**config.mk**
```make
export PLATFORM = ihp-sg13g2
export DESIGN_NAME = mod_step_counter
export DESIGN_NICKNAME = d
export VERILOG_FILES = /design/src/rtl/mod_step_counter.sv
export SDC_FILE = /design/constraint.sdc
export NUM_CORES = 1
export LEC_CHECK = 0
export BUFFER_PORTS_ARGS = -buffer_cell sg13g2_buf_4
export CORE_MARGIN = 30
export CORE_UTILIZATION = 40
export DETAILED_ROUTE_END_ITERATION = 10
export GPL_TIMING_DRIVEN = 0
export PLACE_DENSITY = 0.71
export SYNTH_ARGS = -nofsm -noshare
export SYNTH_HDL_FRONTEND = slang
export SYNTH_SLANG_ARGS = --single-unit
```
**constraint.sdc**
```tcl
create_clock -name clk -period 1.9 [get_ports clk]
set_input_delay 0.095 -clock clk [delete_from_list [all_inputs] [get_ports clk]]
set_output_delay 0.095 -clock clk [all_outputs]
set_load 0.005 [all_outputs]
```
**src/rtl/mod_step_counter.sv**
```systemverilog
// mod_step_counter: up/down counter over 0..MAX_VALUE with a programmable step.
// Bound handling is either modulo wrap or clamp (SATURATE). A registered
// one-cycle terminal_count pulse and a sticky overflow flag report bound hits.
module mod_step_counter #(
    parameter int WIDTH      = 8,
    parameter int MAX_VALUE  = 255,
    parameter int STEP_WIDTH = 4,
    parameter int SATURATE   = 0
) (
    input  logic                  clk,
    input  logic                  rst_n,
    input  logic                  clear,
    input  logic                  load,
    input  logic [WIDTH-1:0]      load_value,
    input  logic                  enable,
    input  logic                  up_down,
    input  logic [STEP_WIDTH-1:0] step,
    output logic [WIDTH-1:0]      counter_output,
    output logic                  terminal_count,
    output logic                  overflow_sticky
);

    // Two guard bits: one for the carry past 2**WIDTH-1 and one for the sign
    // of a down-count below zero, so r = cur +/- step never aliases.
    localparam int RW = WIDTH + 2;

    localparam logic signed [RW-1:0] MAX_S  = RW'(MAX_VALUE);
    localparam logic signed [RW-1:0] SPAN_S = RW'(MAX_VALUE + 1);
    localparam logic [WIDTH-1:0]     MAX_W  = WIDTH'(MAX_VALUE);

    logic [WIDTH-1:0]     count_q;
    logic                 tc_q;
    logic                 sticky_q;

    logic [WIDTH-1:0]     count_d;
    logic                 tc_d;
    logic                 sticky_d;

    logic signed [RW-1:0] cur_s;
    logic signed [RW-1:0] step_s;
    logic signed [RW-1:0] sum_s;
    logic signed [RW-1:0] wrap_s;
    logic                 step_zero;
    logic                 out_rng;
    logic                 at_bound;
    logic [WIDTH-1:0]     count_step;
    logic [WIDTH-1:0]     load_clamped;

    // Unbounded step result, range test and corrected value for a count op.
    always_comb begin
        cur_s     = {2'b00, count_q};
        step_s    = {{(RW-STEP_WIDTH){1'b0}}, step};
        step_zero = (step == '0);
        sum_s     = up_down ? (cur_s + step_s) : (cur_s - step_s);

        // Up overflows past MAX_VALUE; down underflows when the sign bit sets.
        if (up_down) begin
            out_rng  = (sum_s > MAX_S);
            at_bound = (sum_s == MAX_S);
            wrap_s   = sum_s - SPAN_S;
        end else begin
            out_rng  = sum_s[RW-1];
            at_bound = (sum_s == '0);
            wrap_s   = sum_s + SPAN_S;
        end

        // A single span correction always lands in range because the
        // largest step never exceeds MAX_VALUE+1.
        if (!out_rng) begin
            count_step = sum_s[WIDTH-1:0];
        end else if (SATURATE != 0) begin
            count_step = up_down ? MAX_W : '0;
        end else begin
            count_step = wrap_s[WIDTH-1:0];
        end
    end

    // Loaded values above the range are pinned to MAX_VALUE.
    always_comb begin
        if ({2'b00, load_value} > MAX_S) begin
            load_clamped = MAX_W;
        end else begin
            load_clamped = load_value;
        end
    end

    // Next-state selection: clear > load > count > hold.
    always_comb begin
        count_d  = count_q;
        tc_d     = 1'b0;
        sticky_d = sticky_q;
        if (clear) begin
            count_d  = '0;
            sticky_d = 1'b0;
        end else if (load) begin
            count_d = load_clamped;
        end else if (enable && !step_zero) begin
            count_d = count_step;
            tc_d    = out_rng || at_bound;
            if (out_rng) begin
                sticky_d = 1'b1;
            end
        end
    end

    // State register; reset is asynchronous so it applies mid-cycle.
    always_ff @(posedge clk or negedge rst_n) begin
        if (!rst_n) begin
            count_q  <= '0;
            tc_q     <= 1'b0;
            sticky_q <= 1'b0;
        end else begin
            count_q  <= count_d;
            tc_q     <= tc_d;
            sticky_q <= sticky_d;
        end
    end

    assign counter_output  = count_q;
    assign terminal_count  = tc_q;
    assign overflow_sticky = sticky_q;

endmodule

```
==> metrics.md, run 1 <==
| Metric | Value |
|---|---|
| Vias per cell | 6.169 |
| Post-CTS setup buffer count | 0 |
| WL per Instance | 24.16 um |
| Setup TNS | 0 ns |
| Total track usage | 3.688% |
| Iteration-0 DRC Markers | 79 |
| Vias in the first global route | 1211 |
| I/O pin total | 28 |
| Layout filler cell count | 287 |
| Max_cap viols | 0 |
| Ys Warns | 1 |
| Initial antenna violation count | 0 |
| Max-fanout violation count | 0 |
| PwrDens | 246.1 nW/um2 |
| Yosys top cell area share | 25.14% |
| Initial Utilization | 41.44% |
| Slew Limit Fails | 0 |
| Final wirelength | 4.566 mm |
| Final hold violations | 0 |
| Tmin final | 1.717 ns |
| Clock root cell | buf_2 |
| Synthesized flop and latch total | 10 |
| Synth-to-layout area growth | 21.88% |
| First-pass GRT wire length | 7.286 mm |
| Fmax | 582.3 MHz |
| Syn Area/Cell | 12.65 um2 |
| Gpl congestion | 0.5036 |
| Die area | 16850 um2 |
| Dominant cells by area after synthesis | dfrbpq_1 25%, nor2_1 7.8%, a21oi_1 7.4%, xor2_1 6.0%, nand2_1 5.6% |
| Worst hold path class | primary input to register |
| Ys flop type | dfrbpq_1 |
| Share of cells above drive strength 1 | 19.58% |
| Slowest CP cell | nor4_2 |
| Post-layout utilization of the core | 50.50% |
| DR pass1 iterations | 4 |
| Setup slack after layout | 0.1828 ns |
| Final period util | 90.38% |
| Seq/Total Area, Yosys | 25.14% |
| Post-CTS sizing | 0 |
| Clock Latency Late Sink | 0.16 ns |
| Crit Path Class | register to register |
| Remaining Overflow, GRT | 0 |
| Port buffer count | 23 |
| Clock Pin Slew Worst Setup and Hold Paths | 0.06 ns |
| Worst Skew | 0.001386 ns |
| Routed Antenna Nets | 0 |
| Row count | 18 |
| Slew margin rel. | 89.03% |
| Post-CTS Hold Buffers | 0 |
| P_leak | 158.3 nW |
| Die Y | 129.8 um |
| Nets | 209 |
| Top-count cell post-synth | nor2_1 |
| CP Capture Type | register |
| Max incr delay on CP | 0.26 ns |
| Final routed DRC violation total | 0 |
| Most common cell on crit path | nand2b_1 |
| Post-Syn Area | 1949 um2 |
| Post-Syn Nets | 172 |
| Ant. Diodes | 0 |
| Status | finished clean |
| Req. time, crit path | 1.94 ns |
| Clk buf depth | 2 |
| Top cells by count, synth | 21 x nor2_1, 16 x a21oi_1, 15 x nand2_1, 11 x o21ai_1 |
| TritonCTS clock tree | built |
| Post-synthesis cell count | 154 |
| Num CTS Buffers | 3 |
| Synth cell types | 31 |
| Largest net degree at the start of global routing | 9 |
| CP Launch Type | register |
| Metal3 routed WL | 1.978 mm |
| Arr. time, crit path | 1.76 ns |
| RSZ-0062 raised after global routing | no |
| Slew @ Worst Pin | 0.2750 ns |
| Metal4 wire len | 157 um |
| Metal2 Routed Length | 2.430 mm |
| CTS Sinks | 10 |
| Core Region | 4703 um2 |
| Final setup viols | 0 |
| Crit-path cells | buf_4, buf_1, nand2b_1, nand2b_1, a21oi_2, nor4_2, mux2_1, a22oi_1, nor4_1, o21ai_1, a21oi_1 |
| Yosys top cell by area | dfrbpq_1 |
| Dpl ws | 0.2440 ns |
| H-tree levels | 1 |
| Critical path fanouts, max | 8 |
| Tapcell count | 0 |
| R2r setup slk | 0.18 ns |
| Final Non-Filler Cells | 189 |
| DR vias | 1166 |
| Dpl cells | 186 |
| Peak VDD IR | 2692 uV |
| HPWL Detailed | 3.785 mm |
| Die width | 129.8 um |
## flip-flops by register name (all words and copies together), names as in the netlist
signal / cells
terminal_count: 1
overflow_sticky: 1
counter_output: 8
## cell families after synthesis
| logic type | share of synthesized area (%) |
|---|---|
| AO/OA/AOI/OAI | 21.78 |
| multiplexers | 1.862 |
| XOR/XNOR | 9.684 |
| flip-flops | 25.14 |
| buffers and inverters | 8.101 |
| AND/OR/NAND/NOR | 33.43 |
## per-layer routing
layer | track usage [%] | vias up | share of wire (%)
Metal1 | - | 606 | -
Metal3 | 5.664 | 42 | 43
Metal5 | 0 | - | 0
Metal2 | 9.524 | 516 | 53
Metal4 | 0 | 2 | 3.4
## layout make-up
type | count | area [um2] | area share (%)
Multi-Input combinational cell | 129 | 1301 | 54.77
Sequential cell | 10 | 489.9 | 20.63
Timing Repair Buffer | 32 | 399.2 | 16.81
Buffer | 10 | 130.6 | 5.500
Clock buffer | 3 | 27.22 | 1.146
Inverter | 5 | 27.22 | 1.146
## stage by stage
stage / total power, mW / cell area, um2 / hold WS (ns)
after floorplan: 0.4405 / 1949 / 0.1920
after global routing: 0.6140 / 2375 / 0.08543
final: 0.5844 / 2375 / 0.08711
after detailed placement: 0.5133 / 2348 / 0.2622
after global placement: 0.5028 / 2283 / 0.2738
after CTS: 0.5858 / 2375 / 0.08751
## power by group
group          internal, mW  switching, mW
clock                0.0314         0.0429
combinational        0.0993         0.0963
sequential            0.304         0.0107
## worst max-delay path, delay by kind of cell, from the launching register on
family          cells  cell delay (ns)
flops               1             0.20
compound gates      4             0.29
buf+inv             2             0.21
mux                 1             0.18
simple gates        4             0.71
## cell usage in the layout, fill, tap and decap left out
master | synthesis | final
a21o_1 | 5 | 5
a21o_2 | 1 | 1
a21oi_1 | 16 | 16
a21oi_2 | 2 | 2
a221oi_1 | 2 | 2
a22oi_1 | 4 | 4
and2_1 | 3 | 3
and3_1 | 4 | 4
and4_1 | 1 | 1
buf_1 | 5 | 14
buf_2 | 1 | 4
buf_4 | 1 | 24
buf_8 | 3 | 3
dfrbpq_1 | 10 | 10
inv_1 | 5 | 5
mux2_1 | 2 | 2
nand2_1 | 15 | 15
nand2b_1 | 10 | 10
nand3_1 | 1 | 1
nand3b_1 | 1 | 1
nor2_1 | 21 | 21
nor2b_1 | 2 | 2
nor2b_2 | 2 | 2
nor3_1 | 5 | 5
nor4_1 | 4 | 4
nor4_2 | 1 | 1
o21ai_1 | 11 | 11
or2_1 | 2 | 2
or3_1 | 1 | 1
xnor2_1 | 5 | 5
xor2_1 | 8 | 8
## final timing paths
| check | start | to | cells past startpoint |
|---|---|---|---|
| max | counter_output[2]$_DFFE_PN0P_ | terminal_count$_DFF_PN0_ | 11 |
| min in group asynchronous | rst_n | overflow_sticky$_DFFE_PN0P_ | 1 |
| max reg2reg | counter_output[2]$_DFFE_PN0P_ | terminal_count$_DFF_PN0_ | 11 |
| min | clear | counter_output[5]$_DFFE_PN0P_ | 2 |
| min reg2reg | overflow_sticky$_DFFE_PN0P_ | overflow_sticky$_DFFE_PN0P_ | 2 |
| max in group asynchronous | rst_n | counter_output[1]$_DFFE_PN0P_ | 2 |
(Power assumes the default switching activity.)
==> run 2, diff against run 1 <==
--- a/config.mk
+++ b/config.mk
@@ -7,10 +7,10 @@
 export LEC_CHECK = 0
 export BUFFER_PORTS_ARGS = -buffer_cell sg13g2_buf_4
 export CORE_MARGIN = 30
-export CORE_UTILIZATION = 40
+export CORE_UTILIZATION = 45
 export DETAILED_ROUTE_END_ITERATION = 10
 export GPL_TIMING_DRIVEN = 0
-export PLACE_DENSITY = 0.71
+export PLACE_DENSITY = 0.78
 export SYNTH_ARGS = -nofsm -noshare
 export SYNTH_HDL_FRONTEND = slang
 export SYNTH_SLANG_ARGS = --single-unit
==> metrics.md, run 2 (same netlist as run 1, synthesis figures left out) <==
| Metric | Value |
|---|---|
| Worst Skew | 0.001581 ns (+0.0001948 ns) |
| Initial Utilization | 46.45% (+5.0 points) |
| Final period util | 90.47% (about the same) |
| Final wirelength | 4.410 mm (-3.4%) |
| Tapcell count | 0 (unchanged) |
| Clock root cell | buf_2 |
| P_leak | 128.6 nW (-19%) |
| Crit Path Class | register to register |
| Arr. time, crit path | 1.75 ns (about the same) |
| Switching Share | 25.40% (-0.26 points) |
| CTS Sinks | 10 (unchanged) |
| Final instance area | 2375 um2 (unchanged) |
| Req. time, crit path | 1.93 ns (about the same) |
| WL per Instance | 23.33 um (-3.4%) |
| Clk pwr share | 12.5% (-0.2 points) |
| Tmin final | 1.719 ns (+0.001671 ns) |
| Post-layout utilization of the core | 56.62% (+6.1 points) |
| Total Power | 582.5 uW (-0.34%) |
| Synth-to-layout area growth | 21.88% (unchanged) |
| Gpl congestion | 0.5208 (+3.4%) |
| Metal2 Routed Length | 2.381 mm (-2.0%) |
| Fmax | 581.8 MHz (about the same) |
| Final routed DRC violation total | 0 (unchanged) |
| Remaining Overflow, GRT | 0 (unchanged) |
| Final hold violations | 0 (unchanged) |
| Die width | 125.8 um (-3.1%) |
| Share of cells above drive strength 1 | 19.58% (unchanged) |
| Pint | 434.4 uW (about the same) |
| Slew Limit Fails | 0 (unchanged) |
| TritonCTS clock tree | built |
| Die area | 15830 um2 (-6.1%) |
| Metal3 routed WL | 1.989 mm (+0.56%) |
| CP Capture Type | register |
| Status | finished clean |
| Clock Latency Late Sink | 0.16 ns (about the same) |
| Ant. Diodes | 0 (unchanged) |
| Core Region | 4195 um2 (-11%) |
| Post-CTS sizing | 0 (unchanged) |
| Top delay family on crit path | simple AND/OR/NAND/NOR gates |
| Vias per cell | 6.138 (-0.51%) |
| Metal4 wire len | 39 um (-75%) |
| Row count | 17 (-1) |
| RSZ-0062 raised after global routing | no |
| Bufs and invs on worst path | 2 (unchanged) |
| Num CTS Buffers | 3 (unchanged) |
| Worst hold path class | primary input to register |
| PwrDens | 245.2 nW/um2 (-0.34%) |
| Max-fanout violation count | 0 (unchanged) |
| Logic gate share of total power | 33.5% (about the same) |
| I/O pin total | 28 (unchanged) |
| Clock Pin Slew Worst Setup and Hold Paths | 0.06 ns (about the same) |
| Slew @ Worst Pin | 0.2432 ns (-0.03182 ns) |
| Commonest non-fill, non-tap cells in the layout | 24 x buf_4, 21 x nor2_1, 16 x a21oi_1 |
| Post-CTS setup buffer count | 0 (unchanged) |
| Port buffer count | 23 (unchanged) |
| Slew margin rel. | 90.30% (+1.3 points) |
| HPWL Detailed | 3.652 mm (-3.5%) |
| Slowest CP cell | dfrbpq_1 |
| Switching power | 148.0 uW (-1.3%) |
| DR pass1 iterations | 4 (unchanged) |
| H-tree levels | 1 (unchanged) |
| First-pass GRT wire length | 7.084 mm (-2.8%) |
| Routed Antenna Nets | 0 (unchanged) |
| Largest net degree at the start of global routing | 9 (unchanged) |
| Max_cap viols | 0 (unchanged) |
| Nets | 209 (unchanged) |
| Instance area after placement | 2348 um2 (unchanged) |
| Initial antenna violation count | 0 (unchanged) |
| Vias in the first global route | 1196 (-1.2%) |
| Crit-path cells | buf_4, buf_1, or2_1, and3_1, a221oi_1, a21oi_2, nor2_1, a22oi_1, nor4_1, o21ai_1, a21oi_1 |
| Post-CTS Hold Buffers | 0 (unchanged) |
| CP Launch Type | register |
| WHS | 0.07721 ns (-0.009898 ns) |
| Commonest non-fill, non-tap cell in the layout | buf_4 |
| Total track usage | 3.860% (+0.17 points) |
| Final setup viols | 0 (unchanged) |
| Peak VDD IR | 2203 uV (-18%) |
| Max incr delay on CP | 0.19 ns (-0.07 ns) |
| Die Y | 125.8 um (-3.1%) |
| Iteration-0 DRC Markers | 54 (-32%) |
| DR vias | 1160 (-0.51%) |
| Critical path fanouts, max | 8 (unchanged) |
| Largest register FFs | 8 (unchanged) |
| Register share of total power | 54.0% (+0.2 points) |
| Setup TNS | 0 ns (unchanged) |
| Clk buf depth | 2 (unchanged) |
## run 2: through the flow
step	setup slack, ns	instances
after CTS	0.1986	189
final	0.1811	189
after floorplan	0.5418	154
after global routing	0.007863	189
after global placement	0.3596	177
after detailed placement	0.2254	186
## run 2: final timing paths
check                      cells after the start  slack, ns                             to                     startpoint
min in group asynchronous                      1       0.12  counter_output[7]$_DFFE_PN0P_                          rst_n
setup reg to reg                              11       0.18       terminal_count$_DFF_PN0_  counter_output[2]$_DFFE_PN0P_
hold reg to reg                                2       0.33    overflow_sticky$_DFFE_PN0P_    overflow_sticky$_DFFE_PN0P_
hold / removal                                 2       0.08  counter_output[2]$_DFFE_PN0P_                          clear
setup / recovery                              11       0.18       terminal_count$_DFF_PN0_  counter_output[2]$_DFFE_PN0P_
max in group asynchronous                      2       1.49  counter_output[6]$_DFFE_PN0P_                          rst_n
## run 2: power by group through the flow
| stage | registers (mW) | clock network, mW | logic, mW |
|---|---|---|---|
| final | 0.314 | 0.0727 | 0.195 |
| after detailed placement | 0.319 | 0 | 0.194 |
| after floorplan | 0.317 | 0 | 0.124 |
| after global placement | 0.318 | 0 | 0.184 |
| after global routing | 0.315 | 0.0814 | 0.216 |
| after CTS | 0.314 | 0.0753 | 0.195 |
## run 2: cell type report
class                           instances  area (um2)
Fill cell                             236        1820
Multi-Input combinational cell        129        1301
Sequential cell                        10       489.9
Timing Repair Buffer                   32       399.2
Buffer                                 10       130.6
Clock buffer                            3       27.22
Inverter                                5       27.22
## run 2: worst register-to-register path, delay by kind of cell (launching register included)
kind,cells,stage delay (ns)
AND/OR/NAND/NOR,4,0.61
AO/OA/AOI/OAI,5,0.58
buffers and inverters,2,0.21
flip-flops,1,0.19
## run 2: metal layers
| metal | up-vias | part of all wire (%) | GRT usage (%) |
|---|---|---|---|
| Metal2 | 542 | 54 | 9.821 |
| Metal1 | 606 | - | - |
| Metal4 | 0 | 0.88 | 0 |
| Metal3 | 12 | 45 | 6.056 |
| Metal5 | - | 0 | 0 |
==> run 3, diff against run 2 <==
--- a/config.mk
+++ b/config.mk
@@ -5,10 +5,11 @@
 export SDC_FILE = /design/constraint.sdc
 export NUM_CORES = 1
 export LEC_CHECK = 0
+export ABC_AREA = 1
 export BUFFER_PORTS_ARGS = -buffer_cell sg13g2_buf_4
-export CORE_MARGIN = 30
-export CORE_UTILIZATION = 45
+export CORE_AREA = 30 30 93 96
 export DETAILED_ROUTE_END_ITERATION = 10
+export DIE_AREA = 0 0 123 126
 export GPL_TIMING_DRIVEN = 0
 export PLACE_DENSITY = 0.78
 export SYNTH_ARGS = -nofsm -noshare
==> metrics.md, run 3 <==
| Metric | Value |
|---|---|
| Commonest non-fill, non-tap cells in the layout | 36 x nand2_1, 27 x buf_4, 16 x nand2_2 |
| CTS Sinks | 10 (unchanged) |
| I/O pin total | 28 (unchanged) |
| Slew Limit Fails | 0 (unchanged) |
| Post-synthesis xor/xnor area fraction | 4.211% (-5.5 points) |
| WL per Instance | 23.20 um (-0.56%) |
| Routed Antenna Nets | 0 (unchanged) |
| Max_cap viols | 0 (unchanged) |
| Final wirelength | 4.223 mm (-4.2%) |
| DR pass1 iterations | 4 (unchanged) |
| Post-Syn Area | 1724 um2 (-12%) |
| Mux contribution to synthesized area | 0% (-1.9 points) |
| Fmax | 698.2 MHz (+20%) |
| Largest register FFs | 8 (unchanged) |
| HPWL Detailed | 3.565 mm (-2.4%) |
| Ys flop type | dfrbpq_1 |
| Core Region | 4010 um2 (-4.4%) |
| Yosys top cell area share | 28.43% (+3.3 points) |
| Clock Latency Late Sink | 0.16 ns (about the same) |
| First-pass GRT wire length | 6.768 mm (-4.5%) |
| Num CTS Buffers | 3 (unchanged) |
| RSZ-0062 raised after global routing | no |
| Post-CTS Hold Buffers | 0 (unchanged) |
| Share of cells above drive strength 1 | 30.77% (+11 points) |
| Remaining Overflow, GRT | 0 (unchanged) |
| TritonCTS clock tree | built |
| CP Capture Type | register |
| Dpl cells | 179 (-3.8%) |
| Synth-to-layout area growth | 25.58% |
| Initial antenna violation count | 0 (unchanged) |
| Status | finished clean |
| Synthesized flop and latch total | 10 (unchanged) |
| Post-Syn Nets | 167 (-2.9%) |
| Worst Skew | 0.005247 ns (+0.003666 ns) |
| Largest net degree at the start of global routing | 9 (unchanged) |
| Seq/Total Area, Yosys | 28.43% (+3.3 points) |
| Req. time, crit path | 1.94 ns (about the same) |
| Port buffer count | 27 (+17%) |
| Syn Area/Cell | 11.57 um2 (-8.6%) |
| Post-CTS sizing | 0 (unchanged) |
| Peak VDD IR | 2573 uV (+17%) |
| Final hold violations | 0 (unchanged) |
| Tapcell count | 0 (unchanged) |
| Die width | 123 um (-2.2%) |
| Worst hold path class | primary input to register |
| Ys Warns | 1 (unchanged) |
| Iteration-0 DRC Markers | 70 (+30%) |
| Critical path fanouts, max | 6 (-2) |
| Arr. time, crit path | 1.48 ns (-0.27 ns) |
| Simple-gate share of the synthesized area | 48.96% (+16 points) |
| CP Launch Type | register |
| Die Y | 126 um (+0.16%) |
| Row count | 17 (unchanged) |
| Slew margin rel. | 86.99% (-3.3 points) |
| Nets | 202 (-3.3%) |
| Final period util | 75.38% (-15 points) |
| Total track usage | 3.769% (-0.091 points) |
| Die area | 15500 um2 (-2.1%) |
| Yosys top cell by area | dfrbpq_1 |
| Layout filler cell count | 241 (+2.1%) |
| Dominant cells by area after synthesis | dfrbpq_1 28%, nand2_1 15%, nand2_2 10%, nand3_1 7.9%, a21oi_1 5.3% |
| Slew @ Worst Pin | 0.3263 ns (+0.08310 ns) |
| P_leak | 126.4 nW (-1.7%) |
| Top cells by count, synth | 36 x nand2_1, 16 x nand2_2, 15 x nand3_1, 12 x inv_1 |
| DR vias | 1098 (-5.3%) |
| Final setup viols | 0 (unchanged) |
| Top-count cell post-synth | nand2_1 |
| Commonest non-fill, non-tap cell in the layout | nand2_1 |
| Initial Utilization | 42.99% (-3.5 points) |
| Post-synthesis compound-gate area fraction | 11.88% (-9.9 points) |
| Clk buf depth | 2 (unchanged) |
| Post-synthesis cell count | 149 (-3.2%) |
| Vias per cell | 6.033 (-1.7%) |
| Synth cell types | 24 (-23%) |
| Setup TNS | 0 ns (unchanged) |
| Clock Pin Slew Worst Setup and Hold Paths | 0.06 ns (about the same) |
| Crit Path Class | register to register |
| Tmin final | 1.432 ns (-0.2866 ns) |
| H-tree levels | 1 (unchanged) |
| PwrDens | 278.2 nW/um2 (+13%) |
| Final routed DRC violation total | 0 (unchanged) |
| Vias in the first global route | 1058 (-12%) |
| Ant. Diodes | 0 (unchanged) |
| Gpl congestion | 0.5050 (-3.0%) |
| Largest family of logic cells by synthesized area | simple AND/OR/NAND/NOR gates |
| Clock root cell | buf_2 |
| Final Non-Filler Cells | 182 (-3.7%) |
| Max-fanout violation count | 0 (unchanged) |
| Post-CTS setup buffer count | 0 (unchanged) |
## run 3: critical path, cell delays in order, from the launching register on
cell      delay, ns
dfrbpq_1       0.28
nand2_2        0.08
nand2_2        0.05
nand3_1        0.10
nand3_1        0.10
nand4_1        0.24
nor3_1         0.14
a21oi_1        0.10
or3_1          0.17
a21oi_1        0.07
## run 3: metal layers
| metal | vias up | routed length [um] | global-route usage [%] |
|---|---|---|---|
| Metal2 | 500 | 2492 | 11.32 |
| Metal5 | - | 0 | 0 |
| Metal3 | 33 | 1581 | 4.638 |
| Metal4 | 0 | 148 | 0 |
| Metal1 | 565 | - | - |
## run 3: metrics by stage
step | utilization, % | area, um2 | setup slack (ns) | hold WS, ns | power (mW)
finish | 53.98 | 2165 | 0.4677 | 0.06027 | 0.6022
global route | 53.98 | 2165 | 0.2782 | 0.06065 | 0.6342
CTS | 53.98 | 2165 | 0.4643 | 0.05857 | 0.6042
detailed placement | 53.30 | 2137 | 0.4798 | 0.2349 | 0.5317
global placement | 52.76 | 2116 | 0.5393 | 0.2283 | 0.5239
floorplan | - | 1724 | 0.6984 | 0.1477 | 0.4489
## run 3: worst paths after layout
check                                         startpoint                             to  slack (ns)  cells after the start
max                        counter_output[0]$_DFFE_PN0P_    overflow_sticky$_DFFE_PN0P_        0.47                      9
min                                                clear    overflow_sticky$_DFFE_PN0P_        0.06                      2
max reg2reg                counter_output[0]$_DFFE_PN0P_    overflow_sticky$_DFFE_PN0P_        0.47                      9
min reg2reg                  overflow_sticky$_DFFE_PN0P_    overflow_sticky$_DFFE_PN0P_        0.30                      2
max in group asynchronous                          rst_n  counter_output[3]$_DFFE_PN0P_        1.50                      2
min in group asynchronous                          rst_n    overflow_sticky$_DFFE_PN0P_        0.11                      1
## run 3: kinds of logic after synthesis
kind of cell,after synthesis
and+or+nand+nor,95
AOI/OAI and AO/OA,21
buffers and inverters,18
DFF,10
xor gates and xnor gates,5
## run 3: power breakdown
part	switching [mW]	internal, mW
Clock	0.0427	0.0314
Combinational	0.109	0.0909
Sequential	0.0191	0.309
Total	0.170	0.432
## run 3: layout make-up
type,instances,area (um2),share of cell area (%)
inverter,16,97.98,4.526
buffer,2,14.52,0.6706
timing repair buffer,30,413.7,19.11
sequential,10,489.9,22.63
multi-input combinational,121,1121,51.80
clock buffer,3,27.22,1.257
